File: config.mk
export PLATFORM = asap7
export DESIGN_NAME = irq_pending_ctrl
export DESIGN_NICKNAME = d
export VERILOG_FILES = /design/src/rtl/irq_pkg.sv /design/src/rtl/irq_edge_detect.sv /design/src/rtl/irq_pending_ctrl.sv
export SDC_FILE = /design/constraint.sdc
export NUM_CORES = 1
export LEC_CHECK = 0
export BUFFER_PORTS_ARGS = -buffer_cell BUFx2_ASAP7_75t_R
export CORE_MARGIN = 1.5
export CORE_UTILIZATION = 45
export CORNER = BC
export DETAILED_ROUTE_END_ITERATION = 12
export PLACE_DENSITY_LB_ADDON = 0.3
export SYNTH_ARGS = -nofsm -noshare
export SYNTH_HDL_FRONTEND = slang
export SYNTH_HIERARCHICAL = 1
export SYNTH_MINIMUM_KEEP_SIZE = 0
export SYNTH_SLANG_ARGS = --single-unit
File: constraint.sdc
# times in ps, capacitances in fF
create_clock -name clk -period 182 [get_ports clk]
set_clock_uncertainty 10 [all_clocks]
set_input_delay 36.4 -clock clk [delete_from_list [all_inputs] [get_ports clk]]
set_output_delay 36.4 -clock clk [all_outputs]
set_load 1 [all_outputs]
File: src/rtl/irq_pkg.sv
// Shared definitions for the interrupt pending front-end: line count, code
// width, controller state encoding and the code-to-mask helper.
package irq_pkg;

  localparam int N      = 8;
  localparam int CODE_W = 3;

  typedef enum logic [1:0] {
    IDLE  = 2'b00,
    OFFER = 2'b01,
    GAP   = 2'b10
  } irq_state_e;

  // Convert an encoder code into the one-hot mask of the line it names.
  function automatic logic [N-1:0] onehot(input logic [CODE_W-1:0] code);
    logic [N-1:0] m;
    m = {{(N-1){1'b0}}, 1'b1} << code;
    return m;
  endfunction

endpackage

File: src/rtl/irq_edge_detect.sv
// Rising-edge detector for the raw request lines.
// Build option IRQ_SYNC_EN: when defined, req_in passes through a 2-flop
// synchronizer first (adds two cycles of latency); otherwise req_in must
// already be synchronous to clk.
module irq_edge_detect
  import irq_pkg::*;
(
  input  logic         clk,
  input  logic         rst_n,
  input  logic [N-1:0] req_in,
  output logic [N-1:0] rise
);

  logic [N-1:0] req_s;
  logic [N-1:0] req_prev_r;

`ifdef IRQ_SYNC_EN
  logic [N-1:0] sync1_r;
  logic [N-1:0] sync2_r;

  // Two-stage synchronizer bringing asynchronous requests into clk.
  always_ff @(posedge clk or negedge rst_n) begin
    if (!rst_n) begin
      sync1_r <= {N{1'b0}};
      sync2_r <= {N{1'b0}};
    end else begin
      sync1_r <= req_in;
      sync2_r <= sync1_r;
    end
  end

  assign req_s = sync2_r;
`else
  assign req_s = req_in;
`endif

  // Remember last cycle's level so a held line only produces one rise.
  always_ff @(posedge clk or negedge rst_n) begin
    if (!rst_n) begin
      req_prev_r <= {N{1'b0}};
    end else begin
      req_prev_r <= req_s;
    end
  end

  assign rise = req_s & ~req_prev_r;

endmodule

File: src/rtl/irq_pending_ctrl.sv
// Interrupt request front-end: latches request edges into a pending register,
// exposes pending & mask to an external priority encoder, captures the
// winning code, and offers it to the consumer over valid/ready.
// Build option IRQ_SYNC_EN enables the request synchronizer (see
// irq_edge_detect).
module irq_pending_ctrl
  import irq_pkg::*;
(
  input  logic              clk,
  input  logic              rst_n,
  input  logic [N-1:0]      req_in,
  input  logic [N-1:0]      mask,
  input  logic              clr_all,
  output logic [N-1:0]      pend_vec,
  input  logic [CODE_W-1:0] enc_code,
  output logic              irq_valid,
  output logic [CODE_W-1:0] irq_code,
  input  logic              irq_ready,
  output logic              busy
);

  irq_state_e   state_r;
  irq_state_e   state_nxt_s;
  logic [N-1:0] pending_r;
  logic [N-1:0] pending_nxt_s;
  logic [N-1:0] rise_s;
  logic [N-1:0] clr_mask_s;
  logic         capture_s;

  irq_edge_detect u_edge (
    .clk    (clk),
    .rst_n  (rst_n),
    .req_in (req_in),
    .rise   (rise_s)
  );

  // Masked lines stay pending but are hidden from the encoder.
  assign pend_vec = pending_r & mask;

  assign busy = (state_r != IDLE);

  // Next-state logic; capture only when something is visible, since the
  // encoder code is meaningless for an all-zero input.
  always_comb begin
    state_nxt_s = state_r;
    capture_s   = 1'b0;
    case (state_r)
      IDLE: begin
        if (|pend_vec) begin
          state_nxt_s = OFFER;
          capture_s   = 1'b1;
        end else begin
          state_nxt_s = IDLE;
        end
      end
      OFFER: begin
        if (irq_ready) begin
          state_nxt_s = GAP;
        end else begin
          state_nxt_s = OFFER;
        end
      end
      GAP: begin
        state_nxt_s = IDLE;
      end
      default: begin
        state_nxt_s = IDLE;
      end
    endcase
  end

  // Pending update: a same-cycle edge beats both the global and the grant clear.
  always_comb begin
    clr_mask_s    = {N{1'b0}};
    pending_nxt_s = pending_r;
    if (capture_s) begin
      clr_mask_s = onehot(enc_code);
    end else begin
      clr_mask_s = {N{1'b0}};
    end
    if (clr_all) begin
      pending_nxt_s = rise_s;
    end else begin
      pending_nxt_s = (pending_r & ~clr_mask_s) | rise_s;
    end
  end

  // State and pending registers.
  always_ff @(posedge clk or negedge rst_n) begin
    if (!rst_n) begin
      state_r   <= IDLE;
      pending_r <= {N{1'b0}};
    end else begin
      state_r   <= state_nxt_s;
      pending_r <= pending_nxt_s;
    end
  end

  // Registered handshake outputs; the code is frozen for the whole offer.
  always_ff @(posedge clk or negedge rst_n) begin
    if (!rst_n) begin
      irq_valid <= 1'b0;
      irq_code  <= {CODE_W{1'b0}};
    end else begin
      irq_valid <= (state_nxt_s == OFFER);
      if (capture_s) begin
        irq_code <= enc_code;
      end else begin
        irq_code <= irq_code;
      end
    end
  end

endmodule

=== After elaboration in Yosys (flattened, before gate mapping) ===
Cells that the tools add are included.

* Bits of input ports: 23
* Word-level logic and storage cells: 24
* Flip-flop bits (word level): 22
* Output and inout bits: 13

* Shifts and indexed selects: 1
* Bitwise logic cells: 6
* Equality and inequality tests: 2
* Reductions and logical operators: 3
* Mux-type cells: 7

{| class="wikitable"
|+ Operators by type and width
! cell !! number
|-
| AND 8 bit || 3
|-
| two-way mux 8 bit || 2
|-
| inverter 8 bit || 2
|-
| OR 8 bit || 1
|-
| OR reduction 8 bit || 1
|-
| left shift 1 x 3 -> 8 bit (first input constant) || 1
|-
| == test 2 x 1 -> 1 bit (second input constant) || 2
|-
| case mux 2 bit (2 select lines) || 1
|-
| two-way mux 1 bit || 3
|-
| logical NOT 2 bit || 1
|-
| two-way mux 2 bit || 1
|-
| nonzero test 2 bit || 1
|}

=== Logic depth before layout (Yosys ltp) ===
Gate-level depths: netlist of the first run.

* Word-level depth: 9
* Mapped depth: 6

=== Modules after synthesis ===
The synthesis of the first run kept the hierarchy.

{| class="wikitable"
|+ By module, submodules not included
! module !! cells an instance !! area an instance (um^2) !! times used !! sequential area each (um^2)
|-
| irq_pending_ctrl || 82 || 11.139 || 1 || 4.928
|-
| irq_edge_detect || 17 || 4.243 || 1 || 3.033
|}

=== Worst setup path before layout of the first run ===
OpenSTA, ideal clock, no wires.

* Path kind: flip-flop to flip-flop
* Start point: register pending_r[4]
* End point: register irq_code[0]
* Data required time: 157.3 ps
* Setup slack: 5.4 ps
* Arrival time: 152.0 ps
* Clock period less this slack: 176.6 ps
* Stages on the path, launching flop included: 7
* Cells stage by stage: DFFASRHQNx1 > INVx2 > AO22x1 > OR5x1 > BUFx6f > NAND2x2 > OA21x2

* Word-level cells in the longest chain between the ends: 4

{| class="wikitable"
|+ RTL lines
! item !! RTL line !! RTL
|-
| from (decl) || irq_pending_ctrl.sv:24 || <nowiki>logic [N-1:0] pending_r;</nowiki>
|-
| from (signal assigned) || irq_pending_ctrl.sv:92 || <nowiki>pending_r <= {N{1'b0}};</nowiki>
|-
| from (signal assigned) || irq_pending_ctrl.sv:95 || <nowiki>pending_r <= pending_nxt_s;</nowiki>
|-
| AND 8 bit || irq_pending_ctrl.sv:38 || <nowiki>assign pend_vec = pending_r & mask;</nowiki>
|-
| OR reduction 8 bit || irq_pending_ctrl.sv:49 || <nowiki>if (|pend_vec) begin</nowiki>
|-
| two-way mux 1 bit || irq_pending_ctrl.sv:49 ||
|-
| two-way mux 1 bit || irq_pending_ctrl.sv:47 || <nowiki>case (state_r)</nowiki>
|-
| to (signal assigned) || irq_pending_ctrl.sv:103 || <nowiki>irq_code <= {CODE_W{1'b0}};</nowiki>
|-
| to (signal assigned) || irq_pending_ctrl.sv:107 || <nowiki>irq_code <= enc_code;</nowiki>
|-
| to (signal assigned) || irq_pending_ctrl.sv:109 || <nowiki>irq_code <= irq_code;</nowiki>
|-
| to (decl) || irq_pending_ctrl.sv:17 || <nowiki>output logic [CODE_W-1:0] irq_code,</nowiki>
|}

Every way passes these cells.
A chain may end at the register's enable or synchronous reset.

=== Worst setup path in the final report of the first run ===
* Start point: register pending_r[5]
* End point: register irq_code[2]

The elaborated chain is that of the path after synthesis.

==> results of run 1 <==
[timing repair]
item,4_1_cts,5_1_grt
hold endpoints to repair,30,0
gates resized for setup,1,0
hold buffers,10,0
setup endpoints to repair,11,11
pin swaps,12,8
setup buffers,3,4
[sequential cells by signal (all words and copies together) (netlist names)]
register	count
irq_code	3
irq_valid	1
pending_r	8
state_r	1
u_edge/req_prev_r	8
[Yosys cell counts]
library cell / instances
AND2x2_ASAP7_75t_R: 8
AND2x4_ASAP7_75t_R: 8
AND2x6_ASAP7_75t_R: 1
AND3x1_ASAP7_75t_R: 2
AND4x1_ASAP7_75t_R: 3
AND5x1_ASAP7_75t_R: 1
AO21x1_ASAP7_75t_R: 4
AO21x2_ASAP7_75t_R: 1
AO22x1_ASAP7_75t_R: 3
AOI211x1_ASAP7_75t_R: 1
BUFx2_ASAP7_75t_R: 2
BUFx6f_ASAP7_75t_R: 1
DFFASRHQNx1_ASAP7_75t_R: 21
INVx1_ASAP7_75t_R: 14
INVx2_ASAP7_75t_R: 2
NAND2x1_ASAP7_75t_R: 3
NAND2x2_ASAP7_75t_R: 1
NOR2x1_ASAP7_75t_R: 6
OA21x2_ASAP7_75t_R: 2
OA22x2_ASAP7_75t_R: 4
OAI21x1_ASAP7_75t_R: 2
OR2x2_ASAP7_75t_R: 2
OR4x1_ASAP7_75t_R: 4
OR5x1_ASAP7_75t_R: 1
TIEHIx1_ASAP7_75t_R: 2
[path summary, 6_finish.rpt]
check | startpoint | end | slack, ps | depth (start not counted)
max | pending_r[5] | irq_code[2] | -6 | 5
min | req_in[5] | u_edge/req_prev_r[5] | 1 | 2
max reg2reg | pending_r[5] | irq_code[2] | -6 | 5
min reg2reg | pending_r[2] | pending_r[2] | 40 | 2
max in group asynchronous | rst_n | irq_code[2] | 137 | 2
min in group asynchronous | rst_n | pending_r[6] | 7 | 2
[worst max-delay path: stages, from the launching register on]
cell	delay [ps]
DFFASRHQNx1_ASAP7_75t_R	48
INVx2_ASAP7_75t_R	8
AO22x1_ASAP7_75t_R	18
OR5x2_ASAP7_75t_R	50
NAND2x2_ASAP7_75t_R	20
OA21x2_ASAP7_75t_R	19
[area by class of cell]
class | instances | area, um^2
fill | 166 | 11.1
sequential | 21 | 7.96
multi-input combinational | 57 | 6.33
timing repair buffer | 59 | 4.56
tap | 42 | 1.22
tie | 21 | 0.919
inverter | 16 | 0.729
clock buffer | 4 | 0.292
[cells by family after synthesis]
| logic type | count (synthesis) | share of synthesized area, % |
|---|---|---|
| AOI/OAI and AO/OA | 17 | 13.3 |
| buffers and inverters | 19 | 6.64 |
| DFF | 21 | 51.8 |
| other | 2 | 0.569 |
| and+or+nand+nor | 40 | 27.8 |
[power by group through the flow]
stage / registers [W] / logic [W] / clock network (W)
floorplan: 0.000206 / 0.000145 / 0
global placement: 0.000206 / 0.000210 / 0
detailed placement: 0.000207 / 0.000212 / 0
CTS: 0.000202 / 0.000226 / 0.0000814
global route: 0.000204 / 0.000251 / 0.0000864
finish: 0.000202 / 0.000240 / 0.0000808
[stage by stage]
stage	hold WS, ps	cell area, um^2	setup TNS [ps]	utilization [%]
after floorplan	9.50	16.2	0	-
after global placement	28.8	20.4	-84.4	61.6
after detailed placement	28.9	20.4	-102	61.6
after CTS	0.752	21.7	-45.7	65.5
after global routing	-0.321	22.0	-80.1	66.6
final	1.09	22.0	-42.1	66.6
[routing by layer]
layer	part of all wire, %	routed length [um]
M2	41	122
M3	45	135
M4	8.3	25
M5	5.7	17
M6	0	0
M7	0	0
==> summary.md, run 1 <==
| Metric | Value |
|---|---|
| Chip width | 8.85 um |
| Flip-flop and latch count after synthesis | 21 |
| Pre-CTS setup slack | -13.5 ps |
| Number of remaining DRC errors | 0 |
| Mapped cell area | between 15 and 20 um^2 |
| Hpwl dp | around 240 um |
| Net Switching | 0.000172 W |
| Post-layout power | between 0.0005 and 0.0006 W |
| Critical Path Source Type | register |
| Fin cells | 220 |
| Required @ worst endpoint | a little under 200 ps |
| Most heavily used metal layer in global routing | M2 |
| Register area share after synthesis | between 50% and 60% |
| Residual overflow from global routing | 0 |
| Cell Int Power | 0.000350 W |
| Largest driver fanout on the critical path | 8 |
| H-tree level count | 1 |
| Root buffer cell | BUFx2_ASAP7_75t_R |
| Total routed wirelength | approximately 300 um |
| GR Util M3 | under 10% |
| Endpoint type of the worst setup path | register |
| Inserted Clock Buffers | 3 |
| Nets@finish | between 200 and 250 |
| Count of nets left with antenna violations after detail routing | 0 |
| Global router's overall resource usage | 4.72% |
| Proportion of power drawn by the clock network | about 16% |
| Share of the synthesized area in the top cell type | ~52% |
| Final number of setup-violating endpoints | 10 |
| Largest vdd supply drop | between 0.01 and 0.015 V |
| Dpl cells | 199 |
| Number of sinks driven by the clock tree | 21 |
| GRT M2 Usage | about a tenth |
| Violations in the final reports | negative setup slack |
| RSZ-0062 raised after global routing | yes |
| Post-layout min period | 188 ps |
| Number of vias after detailed routing | 1144 |
| Final count of pins violating max slew | 0 |
| Detailed Route Iter0 Violations | 17 |
| Worst-path clk slew | approximately 26 ps |
| Crit Path Category | reg -> reg |
| # port buffers | 35 |
| Commonest non-fill, non-tap cells in the layout | 49 x BUFx2_ASAP7_75t_R, 21 x DFFASRHQNx1_ASAP7_75t_R, 21 x TIEHIx1_ASAP7_75t_R, 14 x INVx1_ASAP7_75t_R, 13 x BUFx3_ASAP7_75t_R |
| Actual transition at the worst max-transition pin | 68.1 ps |
| Global-route wire length before repair | roughly 480 um |
| Y dimension of the die | about 8.8 um |
| Via count of the first global-routing pass | roughly 1100 |
| Status | finished with violations |
| Power per standard cell area | approximately 24000 mW/mm^2 |
| Top-level port count | 36 |
| Switching part of the total | between 30% and 40% |
| Avg Inst Size Synth | roughly 0.16 um^2 |
| CTS tree | built |
| 1st-pass router iterations | 2 |
| Most common cell after layout, fill and taps aside | BUFx2_ASAP7_75t_R |
| Average wire per standard cell | 1.36 um |
| DR vias/cell | approximately 5.2 |
| Ant diodes | 0 |
| Standard cell core area | between 30 and 40 um^2 |
| Number of cell rows | 21 |
| Arrival time reported for the critical path endpoint | ~200 ps |
| Hold WC Path Type | in -> reg |
| Final clock period utilization by the worst path | 103% |
| Maximum count of clock buffers along a single path | 2 |
| Highest attainable clock frequency | between 5000 and 6000 MHz |
| Share of total power in combinational logic | between 40 and 50% |
| Worst setup slack after layout | -5.56 ps |
| Routability congestion estimate from global placement | 0.471 |
| Gate count of the mapped netlist | 99 |
| Latest clock arrival within the worst-skew pair | around 34 ps |
| Static power due to leakage | 11.2 nW |
| Starting Density | between 40% and 50% |
| Flop pwr share | between 30% and 40% |
| Maximum number of pins on one net before global-route repair | 22 |
| Final-report hold violation count | 0 |
| GR Util M4 | under 10% |
| Max Cap Violations | 0 |
| Cell taking the most area after synthesis | DFFASRHQNx1_ASAP7_75t_R |
| Layout area overhead | 43.1% |
| Fraction of final layout cells with drive strength greater than 1 | ~52% |
| Headroom to the max-slew limit | 78.7% |
| Synth cell types | 25 |
| Top cells by area, synth | DFFASRHQNx1_ASAP7_75t_R 52%, AND2x4_ASAP7_75t_R 7.6%, AND2x2_ASAP7_75t_R 4.5% |
| Full die area | roughly 78 um^2 |
| Yosys Warn Count | 33 |
Note: power is estimated with default switching activity, not from simulation.
==> run 2: changes to the inputs <==
Settings changed: SYNTH_HIERARCHICAL 1 to default, SYNTH_MINIMUM_KEEP_SIZE 0 to default.
==> summary.md, run 2 <==
| Metric | Value |
|---|---|
| Status | finished with violations |
| Violations in the final reports | negative setup slack |
| Switching part of the total | between 30% and 40% |
| Primary FF master, synth | DFFASRHQNx1_ASAP7_75t_R |
| Highest attainable clock frequency | around 5300 MHz |
| Most frequent cell after synthesis | DFFASRHQNx1_ASAP7_75t_R |
| Final-report hold violation count | 0 |
| Actual transition at the worst max-transition pin | approximately 66 ps |
| # port buffers | 35 |
| Placement-stage cell area | about 19 um^2 |
| Net Switching | 0.000176 W |
| Total routed wirelength | 305 um |
| Detailed Route Iter0 Violations | 19 |
| Fraction of final layout cells with drive strength greater than 1 | 53.5% |
| Start point of the worst min-delay path | irq_ready |
| Via count of the first global-routing pass | 1158 |
| Register area share after synthesis | 57.1% |
| Post-layout min period | approximately 190 ps |
| Layout Utilization | between 70% and 80% |
| Critical Path Source Type | register |
| Worst-path clk slew | slightly below 30 ps |
| Gate count of the mapped netlist | 89 |
| Final std cell area, no fill | 20.8 um^2 |
| H-tree level count | 1 |
| Worst setup slack after layout | -6.87 ps |
| Dpl cells | 186 |
| Top cells by area, synth | DFFASRHQNx1_ASAP7_75t_R 57%, AO32x2_ASAP7_75t_R 6.6%, AND2x2_ASAP7_75t_R 6.3% |
| Endpoint of the worst register-to-register path | pending_r[1] |
| Flip-flop and latch count after synthesis | 21 |
| Registers with the highest flip-flop counts | pending_r x8, u_edge.req_prev_r x8, irq_code x3 |
| Largest vdd supply drop | about 0.011 V |
| Number of vias after detailed routing | between 1000 and 1500 |
| Starting Density | between 40 and 50% |
| Share of total power in combinational logic | 44.3% |
| Standard cell core area | about 30 um^2 |
| Power per standard cell area | approximately 24000 mW/mm^2 |
| Cell taking the most area after synthesis | DFFASRHQNx1_ASAP7_75t_R |
| Number of sinks driven by the clock tree | 21 |
| Fin cells | about 210 |
| Largest driver fanout on the critical path | 8 |
| Mapped cell area | around 14 um^2 |
| Residual overflow from global routing | 0 |
| Share of the synthesized area in the top cell type | 57.1% |
| Nets@finish | approximately 200 |
| Number of remaining DRC errors | 0 |
| Static power due to leakage | roughly 9.7 nW |
| Hpwl dp | around 240 um |
| Async set or reset register ratio after synthesis | between 90% and 100% |
| Crit Path Category | reg -> reg |
| Top-level port count | 36 |
| Synth cell types | 20 |
| Required @ worst endpoint | 196 ps |
| Setup slack, reg-to-reg | -7 ps |
| Destination of the worst hold path | irq_valid |
| Global-route wire length before repair | a little over 500 um |
| Maximum number of pins on one net before global-route repair | 22 |
| Number of cells traversed by the worst hold path | 3 |
| Average wire per standard cell | roughly 1.4 um |
| Hold WC Path Type | in -> reg |
| Routability congestion estimate from global placement | roughly 0.5 |
| Endpoint type of the worst setup path | register |
| Chip width | 8.57 um |
| Flop pwr share | 39.0% |
| 1st-pass router iterations | 3 |
| Y dimension of the die | 8.57 um |
| Most common cell after layout, fill and taps aside | BUFx2_ASAP7_75t_R |
| Final number of setup-violating endpoints | 10 |
| Setup TNS Final | -31.9 ps |
| DR vias/cell | between 5 and 6 |
| Layout area overhead | 49.4% |
| Final clock period utilization by the worst path | 104% |
| Full die area | between 70 and 80 um^2 |
| Global router's overall resource usage | between 5 and 6% |
| Commonest non-fill, non-tap cells in the layout | 54 x BUFx2_ASAP7_75t_R, 21 x DFFASRHQNx1_ASAP7_75t_R, 21 x TIEHIx1_ASAP7_75t_R, 13 x INVx1_ASAP7_75t_R |
| Count of nets left with antenna violations after detail routing | 0 |
| Most common library cells after synthesis | 21 x DFFASRHQNx1_ASAP7_75t_R, 13 x INVx1_ASAP7_75t_R, 10 x AND2x2_ASAP7_75t_R |
| Latest clock arrival within the worst-skew pair | 36 ps |
| Arrival time reported for the critical path endpoint | about 200 ps |
| Ant diodes | 0 |
| Inserted Clock Buffers | 3 |
| Critical register-to-register path startpoint | pending_r[2] |
| Maximum count of clock buffers along a single path | 2 |
| Number of cell rows | 20 |
| CTS tree | built |
| Cell Int Power | roughly 0.00033 W |
| Max Cap Violations | 0 |
| Final count of pins violating max slew | 0 |
| Yosys Warn Count | 1 |
| Number of cells traversed by the worst register-to-register path | 6 |
| Proportion of power drawn by the clock network | 16.7% |
| Root buffer cell | BUFx2_ASAP7_75t_R |
| Avg Inst Size Synth | about 0.16 um^2 |
| Headroom to the max-slew limit | approximately 80% |
| RSZ-0062 raised after global routing | yes |
## run 2: what timing repair did
action / in CTS / in global routing
endpoints found under the hold margin: 31 / 0
setup buffers: 3 / 1
resized for setup: 0 / 5
setup endpoints to repair: 8 / 13
hold buffers: 18 / 0
cloned: 0 / 0
pin swaps: 9 / 5
## run 2: worst max-delay path by stage
stage                 start      endpoint  slack, ps  cells past startpoint
2_1_floorplan  pending_r[2]  pending_r[1]          6                      6
3_3_place_gp        mask[6]  pending_r[1]         -2                      6
3_5_place_dp        mask[5]  pending_r[1]         -1                      6
4_1_cts        pending_r[2]  pending_r[1]         -5                      6
5_1_grt        pending_r[2]  pending_r[1]         -9                      6
6_report       pending_r[2]  pending_r[1]         -7                      6
## run 2: per-stage QoR
stage	total power (W)	hold WS (ps)	setup WS [ps]
after floorplan	0.000333	9.50	6.18
after global placement	0.000393	28.2	-1.58
after detailed placement	0.000396	28.2	-1.47
after CTS	0.000493	4.52	-4.76
after global routing	0.000522	2.71	-8.73
final	0.000505	5.44	-6.87
## run 2: layer usage
metal	GRT usage (%)	wire length, um	vias up
M6	0	0	0
M1	-	-	447
M2	9.76	104	588
M3	10.7	149	70
M4	2.43	33	22
M7	0	0	-
M5	2.86	18	0
## run 2: cells by family after synthesis
logic type             count (synthesis)  synth area share, %
and+or+nand+nor                       32                 21.1
DFF                                   21                 57.1
buffers and inverters                 19                 7.42
AOI/OAI and AO/OA                     16                 14.1
other                                  1                0.313
## run 2: cell type report
type / count / area [um^2]
Fill cell: 162 / 8.89
Sequential cell: 21 / 7.96
Multi-Input combinational cell: 48 / 5.04
Timing Repair Buffer: 61 / 4.65
Tap cell: 40 / 1.17
Tie cell: 21 / 0.919
Inverter: 17 / 0.802
Clock buffer: 3 / 0.219
Clock inverter: 1 / 0.0875
## run 2: power groups by stage
| stage | clock, W | combinational, W | sequential [W] |
|---|---|---|---|
| finish | 0.0000845 | 0.000224 | 0.000197 |
| CTS | 0.0000848 | 0.000212 | 0.000196 |
| global route | 0.0000899 | 0.000233 | 0.000198 |
| global placement | 0 | 0.000192 | 0.000201 |
| floorplan | 0 | 0.000133 | 0.000200 |
| detailed placement | 0 | 0.000195 | 0.000201 |
## run 2: worst max-delay path, stage by stage (launching register included)
cell and delay (ps):
DFFASRHQNx1_ASAP7_75t_R 47, INVx2_ASAP7_75t_R 8, AO22x1_ASAP7_75t_R 19, OR5x1_ASAP7_75t_R 42, BUFx6f_ASAP7_75t_R 21, NAND2x1_ASAP7_75t_R 10, AO32x2_ASAP7_75t_R 20
